==> src/rtl/alu_pkg.sv <==
// rtl/alu_pkg.sv - shared types and constants for the ALU command sequencer
package alu_pkg;

   localparam logic MODE_ARITH = 1'b1;
   localparam logic MODE_LOGIC = 1'b0;

   // Arithmetic ops (mode = 1)
   localparam logic [1:0] ADD  = 2'b00;
   localparam logic [1:0] SUB  = 2'b01;
   localparam logic [1:0] DIV  = 2'b10;
   localparam logic [1:0] MUL  = 2'b11;

   // Logic ops (mode = 0)
   localparam logic [1:0] LAND = 2'b00;
   localparam logic [1:0] LOR  = 2'b01;
   localparam logic [1:0] LXOR = 2'b10;
   localparam logic [1:0] LNOT = 2'b11;

   // One queued command: 1 + 2 + 8 + 8 = 19 bits
   typedef struct packed {
      logic       mode;
      logic [1:0] op;
      logic [7:0] a;
      logic [7:0] b;
   } alu_cmd_t;

   typedef enum logic [1:0] {
      ST_IDLE = 2'd0,
      ST_WAIT = 2'd1,
      ST_HOLD = 2'd2
   } seq_state_t;

   // The only case the sequencer overrides the ALU result
   function automatic logic is_div_by_zero(input logic       mode,
                                           input logic [1:0] op,
                                           input logic [7:0] b);
      return (mode == MODE_ARITH) && (op == DIV) && (b == 8'd0);
   endfunction

endpackage

==> src/rtl/alu_cmd_fifo.sv <==
// rtl/alu_cmd_fifo.sv - synchronous command FIFO, DEPTH x alu_cmd_t
module alu_cmd_fifo
   import alu_pkg::*;
#(
   parameter int DEPTH = 4
) (
   input  logic                     clk,
   input  logic                     rst,
   input  logic                     push,
   input  alu_cmd_t                 push_data,
   input  logic                     pop,
   output alu_cmd_t                 pop_data,
   output logic                     full,
   output logic                     empty,
   output logic [$clog2(DEPTH):0]   count
);

   localparam int AW = $clog2(DEPTH);
   localparam int CW = AW + 1;

   alu_cmd_t        mem_q [DEPTH];
   logic [AW-1:0]   wr_ptr_q;
   logic [AW-1:0]   rd_ptr_q;
   logic [CW-1:0]   count_q;
   logic            push_en;
   logic            pop_en;

   // Overflow and underflow attempts are ignored rather than corrupting state
   assign push_en  = push && !full;
   assign pop_en   = pop && !empty;
   assign full     = (count_q == CW'(DEPTH));
   assign empty    = (count_q == '0);
   assign count    = count_q;
   assign pop_data = mem_q[rd_ptr_q];

   // Storage array; contents are don't-care until written, so no reset
   always_ff @(posedge clk) begin
      if (push_en) begin
         mem_q[wr_ptr_q] <= push_data;
      end
   end

   // Pointers wrap naturally at DEPTH (power of 2); count tracks occupancy
   always_ff @(posedge clk) begin
      if (rst) begin
         wr_ptr_q <= '0;
         rd_ptr_q <= '0;
         count_q  <= '0;
      end else begin
         if (push_en) wr_ptr_q <= wr_ptr_q + AW'(1);
         if (pop_en)  rd_ptr_q <= rd_ptr_q + AW'(1);
         case ({push_en, pop_en})
            2'b10:   count_q <= count_q + CW'(1);
            2'b01:   count_q <= count_q - CW'(1);
            default: count_q <= count_q;
         endcase
      end
   end

endmodule

==> src/rtl/alu_cmd_sequencer.sv <==
// rtl/alu_cmd_sequencer.sv - queues ALU commands, drives the ALU, returns results
module alu_cmd_sequencer
   import alu_pkg::*;
#(
   parameter int DEPTH  = 4,
   parameter int SETTLE = 1
) (
   input  logic        clk,
   input  logic        rst,
   input  logic        cmd_valid,
   output logic        cmd_ready,
   input  logic        cmd_mode,
   input  logic [1:0]  cmd_op,
   input  logic [7:0]  cmd_a,
   input  logic [7:0]  cmd_b,
   output logic [7:0]  alu_a,
   output logic [7:0]  alu_b,
   output logic        alu_mode,
   output logic [1:0]  alu_op,
   input  logic [7:0]  alu_f,
   output logic        rsp_valid,
   input  logic        rsp_ready,
   output logic [7:0]  rsp_data,
   output logic        rsp_dbz,
   output logic        busy
);

   localparam int CW = $clog2(DEPTH) + 1;
   localparam int SW = (SETTLE > 1) ? $clog2(SETTLE) : 1;

   seq_state_t       state_q;
   logic [SW-1:0]    settle_q;
   logic [7:0]       alu_a_q;
   logic [7:0]       alu_b_q;
   logic             alu_mode_q;
   logic [1:0]       alu_op_q;
   logic [7:0]       rsp_data_q;
   logic             rsp_dbz_q;
   logic             rsp_valid_q;

   alu_cmd_t         push_cmd;
   alu_cmd_t         head_cmd;
   logic             fifo_push;
   logic             fifo_pop;
   logic             fifo_full;
   logic             fifo_empty;
   logic [CW-1:0]    fifo_count;

   // Ready is withheld when full even if the engine pops this cycle
   assign cmd_ready = !rst && !fifo_full;
   assign fifo_push = cmd_valid && cmd_ready;
   assign push_cmd  = '{mode: cmd_mode, op: cmd_op, a: cmd_a, b: cmd_b};
   assign fifo_pop  = (state_q == ST_IDLE) && !fifo_empty;

   alu_cmd_fifo #(
      .DEPTH (DEPTH)
   ) u_fifo (
      .clk       (clk),
      .rst       (rst),
      .push      (fifo_push),
      .push_data (push_cmd),
      .pop       (fifo_pop),
      .pop_data  (head_cmd),
      .full      (fifo_full),
      .empty     (fifo_empty),
      .count     (fifo_count)
   );

   // Issue / settle / hand-off engine; alu_* only change on a pop
   always_ff @(posedge clk) begin
      if (rst) begin
         state_q     <= ST_IDLE;
         settle_q    <= '0;
         alu_a_q     <= '0;
         alu_b_q     <= '0;
         alu_mode_q  <= 1'b0;
         alu_op_q    <= '0;
         rsp_data_q  <= '0;
         rsp_dbz_q   <= 1'b0;
         rsp_valid_q <= 1'b0;
      end else begin
         case (state_q)
            ST_IDLE: begin
               if (!fifo_empty) begin
                  alu_a_q    <= head_cmd.a;
                  alu_b_q    <= head_cmd.b;
                  alu_mode_q <= head_cmd.mode;
                  alu_op_q   <= head_cmd.op;
                  settle_q   <= SW'(SETTLE - 1);
                  state_q    <= ST_WAIT;
               end
            end
            ST_WAIT: begin
               if (settle_q == '0) begin
                  if (is_div_by_zero(alu_mode_q, alu_op_q, alu_b_q)) begin
                     rsp_data_q <= 8'hFF;
                     rsp_dbz_q  <= 1'b1;
                  end else begin
                     rsp_data_q <= alu_f;
                     rsp_dbz_q  <= 1'b0;
                  end
                  rsp_valid_q <= 1'b1;
                  state_q     <= ST_HOLD;
               end else begin
                  settle_q <= settle_q - SW'(1);
               end
            end
            ST_HOLD: begin
               // Always return through IDLE so back-to-back commands get a gap cycle
               if (rsp_ready) begin
                  rsp_valid_q <= 1'b0;
                  state_q     <= ST_IDLE;
               end
            end
            default: state_q <= ST_IDLE;
         endcase
      end
   end

   assign alu_a     = alu_a_q;
   assign alu_b     = alu_b_q;
   assign alu_mode  = alu_mode_q;
   assign alu_op    = alu_op_q;
   assign rsp_data  = rsp_data_q;
   assign rsp_dbz   = rsp_dbz_q;
   assign rsp_valid = rsp_valid_q;
   assign busy      = (state_q != ST_IDLE) || (fifo_count != '0);

endmodule
==> config.mk <==
export PLATFORM = ihp-sg13g2
export DESIGN_NAME = alu_cmd_sequencer
export DESIGN_NICKNAME = d
export VERILOG_FILES = /design/src/rtl/alu_pkg.sv /design/src/rtl/alu_cmd_fifo.sv /design/src/rtl/alu_cmd_sequencer.sv
export SDC_FILE = /design/constraint.sdc
export NUM_CORES = 1
export LEC_CHECK = 0
export ABC_AREA = 1
export BUFFER_PORTS_ARGS = -buffer_cell sg13g2_buf_2
export CORE_MARGIN = 20
export CORE_UTILIZATION = 62
export CTS_CLUSTER_DIAMETER = 100
export DETAILED_ROUTE_END_ITERATION = 16
export HOLD_SLACK_MARGIN = 0.02
export PLACE_DENSITY_LB_ADDON = 0.3
export SLEW_MARGIN = 30
export SYNTH_ARGS = -nofsm -noshare
export SYNTH_HDL_FRONTEND = slang
export SYNTH_HIERARCHICAL = 1
export SYNTH_SLANG_ARGS = --single-unit
==> constraint.sdc <==
create_clock -name clk -period 2.3 [get_ports clk]
set_input_delay 0.23 -clock clk [delete_from_list [all_inputs] [get_ports clk]]
set_output_delay 0.23 -clock clk [all_outputs]
set_load 0.1 [all_outputs]
==> ihp-sg13g2_excerpts/config.mk <==
# Some lines of ihp-sg13g2/config.mk
# The design's config.mk overrides what is set with ?=.
export DONT_USE_CELLS += \
sg13g2_lgcp_1 \
sg13g2_sighold \
sg13g2_slgcp_1 \
sg13g2_dfrbp_2
export CORE_MARGIN ?= 17.5
export PLACE_DENSITY ?= 0.65
export MIN_ROUTING_LAYER    ?= Metal2
export MAX_ROUTING_LAYER    ?= Metal5
==> ihp-sg13g2_excerpts/tech.lef <==
# Some lines of ihp-sg13g2/lef/sg13g2_tech.lef
LAYER Metal1
  TYPE ROUTING ;
  DIRECTION HORIZONTAL ;
  PITCH 0.42 ;
  WIDTH 0.16 ;
END Metal1
LAYER Metal2
  TYPE ROUTING ;
  DIRECTION VERTICAL ;
  PITCH 0.48 ;
  WIDTH 0.20 ;
END Metal2
LAYER Metal3
  TYPE ROUTING ;
  DIRECTION HORIZONTAL ;
  PITCH 0.42 ;
  WIDTH 0.20 ;
END Metal3
LAYER Metal4
  TYPE ROUTING ;
  DIRECTION VERTICAL ;
  PITCH 0.48 ;
  WIDTH 0.20 ;
END Metal4
LAYER Metal5
  TYPE ROUTING ;
  DIRECTION HORIZONTAL ;
  PITCH 0.42 ;
  WIDTH 0.20 ;
END Metal5
# Some lines of ihp-sg13g2/lef/sg13g2_stdcell.lef
SITE CoreSite
  CLASS CORE ;
  SIZE 0.48 BY 3.78 ;
END CoreSite
==> ihp-sg13g2_excerpts/setRC.tcl <==
# Some lines of ihp-sg13g2/setRC.tcl
# Resistance in kohm and capacitance in pF, per um of wire. Final timing uses extracted values instead.
set_layer_rc -layer Metal2 -resistance 2.53519E-03 -capacitance 1.69121E-04
set_layer_rc -layer Metal3 -resistance 1.54329E-03 -capacitance 1.82832E-04
set_layer_rc -layer Metal4 -resistance 6.31424E-04 -capacitance 1.66454E-04
set_layer_rc -layer Metal5 -resistance 6.84051E-04 -capacitance 8.57431E-05
set_wire_rc -signal -resistance 2.07259E-03 -capacitance 1.73072E-04
set_wire_rc -clock -resistance 2.48603E-03 -capacitance 1.44812E-04
==> ihp-sg13g2_excerpts/cells.lib <==
/* Excerpt of the cell library that the flow read, with its values unchanged. It holds, for a
   selection of cell families, the type with the most total area after synthesis of run 1. Some
   cells of the worst setup path after synthesis of run 1 are included. Some of that path's arcs
   have their delay table, with only the index points near the path's slews and loads. Other cells,
   attributes and tables are omitted. */
/* ihp-sg13g2/lib/sg13g2_stdcell_typ_1p20V_25C.lib */
library (sg13g2_stdcell_typ_1p20V_25C) {
  delay_model : table_lookup;
  capacitive_load_unit (1,pf);
  leakage_power_unit : "1pW";
  time_unit : "1ns";
  voltage_unit : "1V";
  nom_temperature : 25;
  nom_voltage : 1.2;
  operating_conditions (sg13g2_stdcell_typ_1p20V_25C) {
    process : 1;
    temperature : 25;
    voltage : 1.2;
  }
  lu_table_template (TIMING_DELAY_7x7ds1) {
    variable_1 : input_net_transition;
    variable_2 : total_output_net_capacitance;
  }
  cell (sg13g2_and2_1) {
    area : 9.072;
    pin (X) {
      direction : "output";
      function : "(A*B)";
      max_capacitance : 0.3;
      timing () {
        related_pin : "A";
        timing_sense : positive_unate;
        timing_type : combinational;
        cell_rise (TIMING_DELAY_7x7ds1) {
          index_1 ("0.3294, 0.6408, 1.263");
          index_2 ("0.001, 0.0234, 0.039");
          values ( \
            "0.149466, 0.222967, 0.266575", \
            "0.189275, 0.270038, 0.31354", \
            "0.24278, 0.336912, 0.380839" \
          );
        }
      }
    }
    pin (A) {
      direction : "input";
      capacitance : 0.00254256;
    }
    pin (B) {
      direction : "input";
      capacitance : 0.00253612;
    }
  }
  cell (sg13g2_buf_4) {
    area : 14.5152;
    pin (X) {
      direction : "output";
      function : "A";
      max_capacitance : 1.2;
      timing () {
        related_pin : "A";
        timing_sense : positive_unate;
        timing_type : combinational;
        cell_fall (TIMING_DELAY_7x7ds1) {
          index_1 ("0.0186, 0.0966");
          index_2 ("0.001, 0.0936");
          values ( \
            "0.0624446, 0.126646", \
            "0.0998451, 0.165055" \
          );
        }
      }
    }
    pin (A) {
      direction : "input";
      capacitance : 0.00370215;
    }
  }
  cell (sg13g2_dfrbpq_1) {
    area : 48.9888;
    cell_leakage_power : 510.516;
    pin (Q) {
      direction : "output";
      function : "IQ";
      max_capacitance : 0.3;
      timing () {
        related_pin : "CLK";
        timing_sense : non_unate;
        timing_type : rising_edge;
        cell_rise (TIMING_DELAY_7x7ds1) {
          index_1 ("0.0186, 0.0966, 0.174");
          index_2 ("0.001, 0.0234");
          values ( \
            "0.156312, 0.221556", \
            "0.193883, 0.259702", \
            "0.219552, 0.28525" \
          );
        }
      }
    }
    pin (CLK) {
      direction : "input";
      capacitance : 0.00276968;
    }
    pin (D) {
      direction : "input";
      capacitance : 0.00141962;
    }
    pin (RESET_B) {
      direction : "input";
      capacitance : 0.00508666;
    }
    ff (IQ,IQN) {
      clear : "RESET_B'";
      clocked_on : "CLK";
      next_state : "D";
    }
  }
  cell (sg13g2_nand2_1) {
    area : 7.2576;
    cell_leakage_power : 81.2456;
    pin (Y) {
      direction : "output";
      function : "!(A*B)";
      max_capacitance : 0.3;
    }
    pin (A) {
      direction : "input";
      capacitance : 0.00288593;
    }
    pin (B) {
      direction : "input";
      capacitance : 0.00297812;
    }
  }
  cell (sg13g2_nand2_2) {
    area : 10.8864;
    pin (Y) {
      direction : "output";
      function : "!(A*B)";
      max_capacitance : 0.6;
      timing () {
        related_pin : "A";
        timing_sense : negative_unate;
        timing_type : combinational;
        cell_rise (TIMING_DELAY_7x7ds1) {
          index_1 ("0.0186, 0.0966");
          index_2 ("0.001, 0.0468");
          values ( \
            "0.0204448, 0.0866931", \
            "0.0389719, 0.129352" \
          );
        }
      }
    }
    pin (A) {
      direction : "input";
      capacitance : 0.00559162;
    }
    pin (B) {
      direction : "input";
      capacitance : 0.00571313;
    }
  }
  cell (sg13g2_nor2_1) {
    area : 7.2576;
    pin (Y) {
      direction : "output";
      function : "!(A+B)";
      max_capacitance : 0.3;
      timing () {
        related_pin : "A";
        timing_sense : negative_unate;
        timing_type : combinational;
        cell_rise (TIMING_DELAY_7x7ds1) {
          index_1 ("0.0186, 0.0966, 0.174");
          index_2 ("0.039, 0.0648, 0.108, 0.18");
          values ( \
            "0.262696, 0.410879, 0.65908, 1.07259", \
            "0.294121, 0.442904, 0.691418, 1.10509", \
            "0.322426, 0.471306, 0.720053, 1.13415" \
          );
        }
      }
    }
    pin (A) {
      direction : "input";
      capacitance : 0.00304068;
    }
    pin (B) {
      direction : "input";
      capacitance : 0.00291906;
    }
  }
  cell (sg13g2_o21ai_1) {
    area : 9.072;
    cell_leakage_power : 126.64;
    pin (Y) {
      direction : "output";
      function : "!((A1+A2)*B1)";
      max_capacitance : 0.3;
      timing () {
        related_pin : "A2";
        timing_sense : negative_unate;
        timing_type : combinational;
        cell_rise (TIMING_DELAY_7x7ds1) {
          index_1 ("0.0186, 0.0966");
          index_2 ("0.001, 0.0234, 0.039");
          values ( \
            "0.0584838, 0.216364, 0.323736", \
            "0.0878974, 0.251992, 0.359716" \
          );
        }
      }
    }
    pin (A1) {
      direction : "input";
      capacitance : 0.00337155;
    }
    pin (A2) {
      direction : "input";
      capacitance : 0.0033406;
    }
    pin (B1) {
      direction : "input";
      capacitance : 0.00320963;
    }
  }
}
======== After elaboration in Yosys (flattened, before gate mapping) ========
Memories as Yosys holds them, arrays and structs flattened. A register that Yosys moved wholly into a read port is not among the register bits.
Index checks and enable logic that the tools add are counted.
cells by class
  multiplexer cells ....................... 15
  bitwise logic cells ..................... 2
  shift-type cells ........................ 0
  equal/unequal tests ..................... 9
  multipliers ............................. 0
  $lt $le $gt $ge ......................... 0
  div/mod/pow operators ................... 0
  add/sub/neg operators ................... 5
  reductions and logical operators ........ 24
operators by type and width
  operator               number
  $logic_not A8 Y1       1
  $mux W8                1
  $reduce_bool A2 Y1     4
  $logic_and A1 B1 Y1    7
  $mux W1                7
  $eq A2 B2 Y1 const B   3
  $mux W2                3
  $ne A2 B2 Y1 const B   3
  $pmux W2 S3            1
  $pmux W3 S2            1
  $reduce_and A2 Y1      3
  $reduce_and A3 Y1      2
  $add A2 B1 Y2 const B  2
  $eq A2 B1 Y1 const B   2
  $pmux W1 S2            2
  $add A3 B1 Y3 const B  1
  $eq A3 B3 Y1 const B   1
  $logic_not A1 Y1       3
  $logic_not A3 Y1       1
  $reduce_bool A3 Y1     1
  $sub A3 B1 Y3 const B  1
  $logic_not A2 Y1       1
  $not A1 Y1             2
  $logic_or A1 B1 Y1     1
  $sub A1 B1 Y1 const B  1
word-level totals
  bits in registers ....................... 20
  memory bits (read-only) ................. 0
  logic and storage cells ................. 64
  RAM bits ................................ 76
  bits in latches ......................... 0
  memories ................................ 1
  bits of input ports ..................... 31
  output and inout bits ................... 31
memories
  memory        words  bits a word  read ports  clocked after Yosys merged registers in  wr ports  line                source
  u_fifo.mem_q  4      19           1           1                                        1         alu_cmd_fifo.sv:21  alu_cmd_t mem_q [DEPTH];

======== Longest topological paths before layout ========
Gate-level depths: netlist of run 1.
  word-level depth ........................ 7
  mapped depth ............................ 12
  depth with buffers taken out ............ 11

======== Cells and area by module ========
Netlist of run 1, hierarchy kept.
modules (own cells, without submodules)
  module             sequential area each (um^2)  area each (um^2)  times used  cells an instance
  alu_cmd_fifo       4164.0                       7109.9            1           433
  alu_cmd_sequencer  1518.7                       2596.4            1           159

======== Least setup slack after synthesis of run 1 ========
Ideal clock, no wire load.
  kind .................................... reg-to-reg
  start point ............................. reg u_fifo.count_q[1], in the netlist u_fifo/count[1]
  end point ............................... mem u_fifo/mem_q[0][10] (netlist name)
  data required time ...................... 2.173 ns
  arrival ................................. 1.732 ns
  buffers on the path ..................... 2
  stages on the path, launching flop included .. 12
  setup slack ............................. 0.441 ns
  clock period less this slack ............ 1.859 ns
  setup time .............................. 0.127 ns
  cell sequence ........................... dfrbpq_1 > nor2_2 > nand2_2 > inv_1 > nor2_1 > and2_1 > inv_1 > a21oi_2 > nand3_1 > buf_4 > buf_4 > o21ai_1
between the ends
  longest elaborated chain between the ends .. 7
RTL lines
  what                           line                     source
  start, declared                alu_cmd_fifo.sv:24       logic [CW-1:0] count_q;
  start signal, assigned         alu_cmd_fifo.sv:53       2'b10: count_q <= count_q + CW'(1);
  start signal, assigned         alu_cmd_fifo.sv:54       2'b01: count_q <= count_q - CW'(1);
  start signal, assigned         alu_cmd_fifo.sv:55       default: count_q <= count_q;
  $eq A3 B3 Y1                   alu_cmd_fifo.sv:31       assign full = (count_q == CW'(DEPTH));
  named net fifo_full            alu_cmd_sequencer.sv:45  logic fifo_full;
  $logic_not A1 Y1               alu_cmd_sequencer.sv:50  assign cmd_ready = !rst && !fifo_full;
  $logic_and A1 B1 Y1            alu_cmd_sequencer.sv:50
  named net cmd_ready            alu_cmd_sequencer.sv:11  output logic cmd_ready,
  $logic_and A1 B1 Y1            alu_cmd_sequencer.sv:51  assign fifo_push = cmd_valid && cmd_ready;
  named net fifo_push            alu_cmd_sequencer.sv:43  logic fifo_push;
  $logic_and A1 B1 Y1            alu_cmd_fifo.sv:29       assign push_en = push && !full;
  $mux W1                        alu_cmd_fifo.sv:38       if (push_en) begin
  $mux W1 (implied by the code)  alu_cmd_fifo.sv:39       mem_q[wr_ptr_q] <= push_data;
  end, declared                  alu_cmd_fifo.sv:21
The timed path passes the listed nets, and every way through them passes these cells.

======== Worst setup path in the final report of run 1 ========
  start point ............................. reg u_fifo.count_q[1], in the netlist u_fifo/count[1]
  end point ............................... mem u_fifo/mem_q[2][0] (netlist name)
between the ends
  longest elaborated chain between the ends .. 7
RTL lines
  what                           line
  $eq A3 B3 Y1                   alu_cmd_fifo.sv:31
  named net fifo_full            alu_cmd_sequencer.sv:45
  $logic_not A1 Y1               alu_cmd_sequencer.sv:50
  $logic_and A1 B1 Y1            alu_cmd_sequencer.sv:50
  $logic_and A1 B1 Y1            alu_cmd_sequencer.sv:51
  named net fifo_push            alu_cmd_sequencer.sv:43
  $logic_and A1 B1 Y1            alu_cmd_fifo.sv:29
  $mux W1                        alu_cmd_fifo.sv:38
  $mux W1 (implied by the code)  alu_cmd_fifo.sv:39
The timed path passes the listed nets, and every way through them passes these cells.

======== Use of the excerpt's cells after synthesis of run 1 ========
instances and area
  cell type         number  area of all instances (um^2)
  dfrbpq_1          116     5682.7
  nand2_1           127     921.7
  o21ai_1           100     907.2
  buf_4             9       130.6
  nor2_1            14      101.6
  nand2_2           6       65.3
  and2_1            1       9.1
  other types (18)  219     1888.1
  all cells         592     9706.3

======== Slew, load and delay along the worst setup path after synthesis of run 1 ========
Ideal clock, no wire load.
start of the path
  kind .................................... reg-to-reg
  clock arrival at the launching flip-flop .. 0.0000 ns
arc by arc
  cell type  pins      transitions   slew at the input (ns)  load capacitance (pF)  arc delay (ns)
  dfrbpq_1   CLK to Q  rise to rise  0.0000                  0.0177                 0.1958
  nor2_2     A to Y    rise to fall  0.0812                  0.0173                 0.0729
  nand2_2    A to Y    fall to rise  0.0497                  0.0086                 0.0404
  inv_1      A to Y    rise to fall  0.0419                  0.0031                 0.0313
  nor2_1     A to Y    fall to rise  0.0207                  0.1025                 0.6286
  and2_1     A to X    rise to rise  0.8427                  0.0089                 0.2365
  inv_1      A to Y    rise to fall  0.0704                  0.0055                 0.0470
  a21oi_2    B1 to Y   fall to rise  0.0330                  0.0177                 0.0954
  nand3_1    A to Y    rise to fall  0.1017                  0.0058                 0.1022
  buf_4      A to X    fall to fall  0.0845                  0.0347                 0.1177
  buf_4      A to X    fall to fall  0.0426                  0.0315                 0.0952
  o21ai_1    A2 to Y   fall to rise  0.0392                  0.0014                 0.0692
at the end point
  arrival ................................. 1.7325 ns
  data required time ...................... 2.1731 ns
  setup slack ............................. 0.4407 ns

==> results.ini, run 1 <==
[critical_path]
worst_setup_path_end_kind=register
cp_data_arrival_time_ps=2090
worstSetupPathType=register to register
crit_path_cell_trace=nor2_2, nand2_2, inv_1, nor2_1, and2_1, inv_1, a21oi_2, nand3_1, buf_1, buf_1, o21ai_1
rrSetupSlack_ps=500
ff2ff_path_depth=11
r2r_end=u_fifo/mem_q[2][0]
cp_max_fo=8
rr_startpoint=u_fifo/count[1]
crit_end=u_fifo/mem_q[2][0]
max_stage_delay_ps=360
slowest_stage=nand3_1
cp-start-kind=register
critPathRequiredTime_ps=2590
worstSetupStartpoint=u_fifo/count[1]

[sta]
hold_violations=0
drv_fanout=1
timing.final.crit_share=0.780
slew_headroom=0.851
rsz0062_at_grt=false
fmax_ghz=0.557
layout_min_cycle_time_ps=1800
fin_ws_ps=505
finClkSkew_ps=16.4
slew_viol_final=0
setup_tns_ps=0
setup_violations=0
worst_pin_slew_ps=375

[clock_tree]
clk_latency_ps=430
h-tree-depth=5
cts_tree=done
clockBufferDepth=3
numCtsBuffers=49
clockRootBuffer=buf_4
clock_sinks=116
cts_setup_buffers=0
clkTransAtPathRegs_ps=40

[power_and_ir_drop]
vdd_drop_max_uv=12000
leakage_nw=271
power_density_mw_per_mm2=581

[detailed_routing]
wl_metal3_um=8060
drt-total-wl_um=19300
dr_wl_metal4_um=965
drc_errors=0
avgRoutedWirePerCell_um=22.7
drt_iter0_drc=277
antenna_left=0
via_count=4735
routedLengthmetal2_um=10200
avgViaCountPerCell=5.58
dr.pass1.iters=4

[layout]
n_antenna_cell=0
stdcell_area_mm2=0.0121
drive_gt1_frac=0.150
instances_no_fill=848
nets=869
syn2layout_area_growth_pct=24.2

[die]
rows=32
start_util=0.643
die_h_um=165
taps=0
core_area_mm2=0.0151
die-area_mm2=0.0273
boundaryPins=62
die_w_um=165

[placed_design]
dp_hpwl_um=13800
place_inst=779
post-place-ws_ps=602
gp_congestion=0.472
placed_area_mm2=0.0110
port_buffers=61

[yosys]
synth-seq-area-share=0.585
synthFlopType=dfrbpq_1
synth_warnings=4
yosys-top-cells-area=dfrbpq_1, nand2_1, o21ai_1
yosys_register_bits=116
post-synth-top-count-cell=nand2_1
syn-instance-count=592
yosysTopAreaCellShare=0.585
synth_top_area_cell=dfrbpq_1
yosys-top-cells-count=nand2_1, dfrbpq_1, o21ai_1
synthDistinctLibCells=25
synth_area_mm2=0.00971
synth_area_per_cell_um2=16.4

[worst_hold_path]
hold_path_class=input port to register
whs_path_depth=3
holdCritStartpoint=cmd_b[7]

[global_route]
antenna_found_initial=0
grt_max_degree=17
first_global_vias=4667
grt.overflow.total=0
grtUsageTotal=0.0969
grt_pass1_wl_um=29900

[run_status]
outcome=complete, but fails checks
violations=fanout limit

[job]
cap_violations=0

==> power breakdown <==
part / switching, W / internal (W) / total (W)
clock network: 0.000632 / 0.00105 / 0.00168
logic: 0.00127 / 0.000452 / 0.00172
registers: 0.000199 / 0.00341 / 0.00361
total: 0.00210 / 0.00491 / 0.00701
==> critical path, delay by kind of cell, from the launching register on <==
kind	cells	cell delay, ps
AOI/OAI and AO/OA	2	240
and+or+nand+nor	5	730
buffers and inverters	4	490
DFF	1	230
==> layout make-up <==
class | count | area (µm²)
Fill cell | 596 | 3040
Inverter | 63 | 345
Multi-Input combinational cell | 375 | 3230
Sequential cell | 116 | 5680
Clock inverter | 12 | 65.3
Clock buffer | 49 | 856
Tie cell | 116 | 842
Timing Repair Buffer | 117 | 1030
==> cell families after synthesis <==
kind of cell | count (synthesis) | share of synthesized area
compound gates | 189 | 0.181
flops | 116 | 0.585
xor+xnor | 2 | 0.00299
simple gates | 184 | 0.149
other cells | 2 | 0.00150
buf+inv | 99 | 0.0800
==> state kept, by name, summed over array words and instances, names as in the netlist, named ones only <==
signal	flops
alu_a	8
alu_b	8
alu_mode	1
alu_op	2
rsp_data	8
rsp_dbz	1
rsp_valid	1
state_q	2
u_fifo/count	3
u_fifo/mem_q	76
u_fifo/rd_ptr_q	2
u_fifo/wr_ptr_q	2
==> per-stage QoR <==
stage | total power (W) | utilization | hold WS [ps]
floorplan | 0.00489 | - | 267
CTS | 0.00698 | 0.799 | 36.2
finish | 0.00701 | 0.799 | 44.2
global route | 0.00728 | 0.799 | 31.9
detailed placement | 0.00530 | 0.729 | 281
global placement | 0.00523 | 0.729 | 275
==> per-layer routing <==
metal / share of wire / up-vias / GRT usage
Metal4: 0.050 / 5 / 0.00186
Metal3: 0.42 / 179 / 0.143
Metal2: 0.53 / 2123 / 0.255
Metal1: - / 2428 / -
Metal5: 0.0033 / - / 0
==> worst min path at each step <==
stage / end
after floorplan: u_fifo/mem_q[0][10]
after global placement: alu_a[1]
after detailed placement: u_fifo/mem_q[2][8]
after CTS: u_fifo/mem_q[1][7]
after global routing: u_fifo/mem_q[3][12]
final: u_fifo/mem_q[1][7]
==> what timing repair did <==
| item | CTS | global route |
|---|---|---|
| hold buffers | 8 | 0 |
| resized for setup | 0 | 0 |
| endpoints found under the hold margin | 9 | 0 |
==> placed cells by master, fill, tap and decap left out <==
master	n
buf_4	33
nand2_2	6
inv_2	1
nor2_1	14
tiehi	116
nor3_2	1
o21ai_1	100
nor3_1	10
buf_2	62
buf_1	47
xnor2_1	2
buf_8	16
inv_1	74
nor2_2	7
and3_1	1
nand2b_1	2
a21oi_1	69
a21oi_2	1
a22oi_1	19
dfrbpq_1	116
nand4_1	1
and2_1	1
nor2b_1	10
nand3_1	4
dlygate4sd3_1	8
nand2_1	127
Note: power is estimated with default switching activity, not from simulation.
==> inputs of run 2 (changes only) <==
Settings changed: CORE_UTILIZATION 62 to 52.
Clock period 2.3 ns to 1.6 ns, I/O delays scaled along.
==> run 2 against run 1 <==
  * The run still ends with fanout limit unresolved
  * Maximum frequency is 24% higher
  * Highest routed layer unchanged
  * Final cell count increased by 3.3%
  * First-iteration DRC count increased by 1.4%
  * Sequential share of layout area fell by 1.6 points
  * Worst hold slack improved by 2.4 ps
  * Critical endpoint is now u_fifo/mem_q[2][2]
  * Global-route usage fell by 1.2 points
==> results.ini, run 2 (same netlist as run 1, synthesis figures left out) <==
[clock_tree]
cts_resized=0  ; unchanged
clkTransAtPathRegs_ps=40  ; about the same
clock_sinks=116  ; unchanged
clk_latency_ps=420  ; was 430 ps
cts_tree=done  ; unchanged
numCtsBuffers=49  ; unchanged
h-tree-depth=5  ; unchanged
clockBufferDepth=3  ; unchanged
cts_setup_buffers=0  ; unchanged
clockRootBuffer=buf_4  ; unchanged

[placed_design]
port_buffers=61  ; unchanged
gp_congestion=0.512  ; was 0.472
placed_area_mm2=0.0111  ; was 0.0110 mm²
dp_hpwl_um=14200  ; was 13800 µm

[sta]
drv_fanout=1  ; unchanged
layout_min_cycle_time_ps=1450  ; was 1800 ps
setup_tns_ps=0  ; unchanged
worst_pin_slew_ps=224  ; was 375 ps
fmax_ghz=0.690  ; was 0.557 GHz
finClkSkew_ps=8.69  ; was 16.4 ps
slew_headroom=0.911  ; was 0.851
hold-worst-slack_ps=46.6  ; was 44.2 ps
slew_viol_final=0  ; unchanged
hold_violations=0  ; unchanged
rsz0062_at_grt=false  ; unchanged
setup_violations=0  ; unchanged
timing.final.crit_share=0.906  ; was 0.780

[layout]
post-route-util=0.692  ; was 0.799
layout_common_cells=nand2_1, dfrbpq_1, tiehi  ; unchanged
n_antenna_cell=0  ; unchanged
largest_reg_flops=76  ; unchanged
drive_gt1_frac=0.159  ; was 0.150
nets=897  ; was 869
stdcell_area_mm2=0.0125  ; was 0.0121 mm²
syn2layout_area_growth_pct=28.6  ; was 24.2%
nFillCells=855  ; was 596
largest_register=u_fifo/mem_q  ; unchanged
final_common_cell=nand2_1  ; unchanged

[detailed_routing]
avgViaCountPerCell=5.40  ; was 5.58
drt_iter0_drc=281  ; was 277
routedLengthmetal2_um=10400  ; was 10200 µm
drc_errors=0  ; unchanged
drt-total-wl_um=19100  ; was 19300 µm
via_count=4728  ; was 4735
antenna_left=0  ; unchanged
dr_wl_metal4_um=822  ; was 965 µm
dr.pass1.iters=4  ; unchanged
avgRoutedWirePerCell_um=21.8  ; was 22.7 µm
wl_metal3_um=7880  ; was 8060 µm

[critical_path]
cp_max_fo=8  ; unchanged
critPathRequiredTime_ps=1880  ; was 2590 ps
worstSetupPathType=register to register  ; unchanged
cp-start-kind=register  ; unchanged
cp_data_arrival_time_ps=1730  ; was 2090 ps
worst_setup_path_end_kind=register  ; unchanged

[global_route]
first_global_vias=4815  ; was 4667
grt_max_degree=17  ; unchanged
grt.overflow.total=0  ; unchanged
grtUsageTotal=0.0850  ; was 0.0969
grt_pass1_wl_um=30800  ; was 29900 µm
antenna_found_initial=0  ; unchanged

[job]
cap_violations=0  ; unchanged

[worst_hold_path]
hold_path_class=input port to register  ; unchanged

[die]
taps=0  ; unchanged
core_area_mm2=0.0180  ; was 0.0151 mm²
rows=35  ; was 32
die-area_mm2=0.0312  ; was 0.0273 mm²
die_w_um=177  ; was 165 µm
boundaryPins=62  ; unchanged
start_util=0.538  ; was 0.643
die_h_um=177  ; was 165 µm

[power_and_ir_drop]
design_power_total_w=0.0101  ; was 0.00701 W
leakage_nw=422  ; was 271 nW
power_density_mw_per_mm2=805  ; was 581 mW/mm²
vdd_drop_max_uv=6070  ; was 12000 µV

[run_status]
outcome=complete, but fails checks  ; unchanged
violations=fanout limit  ; unchanged

[run 2: path summary, 6_finish.rpt]
path | start | to | slack (ps) | cells past startpoint
worst max-delay path | u_fifo/count[1] | u_fifo/mem_q[2][2] | 150 | 11
worst min-delay path | cmd_b[0] | u_fifo/mem_q[1][0] | 50 | 3
worst max register to register | u_fifo/count[1] | u_fifo/mem_q[2][2] | 150 | 11
worst min register to register | alu_a[3] | alu_a[3] | 290 | 2
[run 2: per-layer routing]
metal	GRT usage	vias up	part of all wire
Metal5	0	-	0.00016
Metal2	0.228	2094	0.54
Metal4	0.000586	2	0.043
Metal3	0.124	151	0.41
Metal1	-	2481	-
[run 2: timing repair]
action,4_1_cts,5_1_grt
endpoints found under the setup margin,0,0
hold buffers,26,1
endpoints found under the hold margin,74,1
[run 2: final cells by class]
| cell class | instances | area, µm² | area share |
|---|---|---|---|
| Inverter | 63 | 345 | 0.0276 |
| Clock buffer | 49 | 856 | 0.0686 |
| Multi-Input combinational cell | 375 | 3240 | 0.259 |
| Sequential cell | 116 | 5680 | 0.455 |
| Timing Repair Buffer | 145 | 1460 | 0.117 |
| Clock inverter | 12 | 65.3 | 0.00523 |
| Tie cell | 116 | 842 | 0.0674 |
[run 2: power by group]
| part | internal, W | total (W) | switching (W) |
|---|---|---|---|
| Sequential | 0.00490 | 0.00518 | 0.000285 |
| Combinational | 0.000689 | 0.00250 | 0.00181 |
| Clock | 0.00150 | 0.00237 | 0.000870 |
| Total | 0.00709 | 0.0101 | 0.00296 |
[run 2: critical path: stages, from the launching register on]
cell and delay [ps]:
dfrbpq_1 230, nor2_2 90, nand2_2 50, inv_1 40, nor2_2 60, and2_1 120, inv_1 50, a21oi_2 80
nand3_1 160, buf_4 140, buf_1 150, o21ai_1 130
[run 2: through the flow]
stage                     worst slack [ps]  std cells
after CTS                              157        875
after global placement                 271        788
after global routing                  21.3        876
after detailed placement               180        788
after floorplan                       73.3        706
final                                  151        876
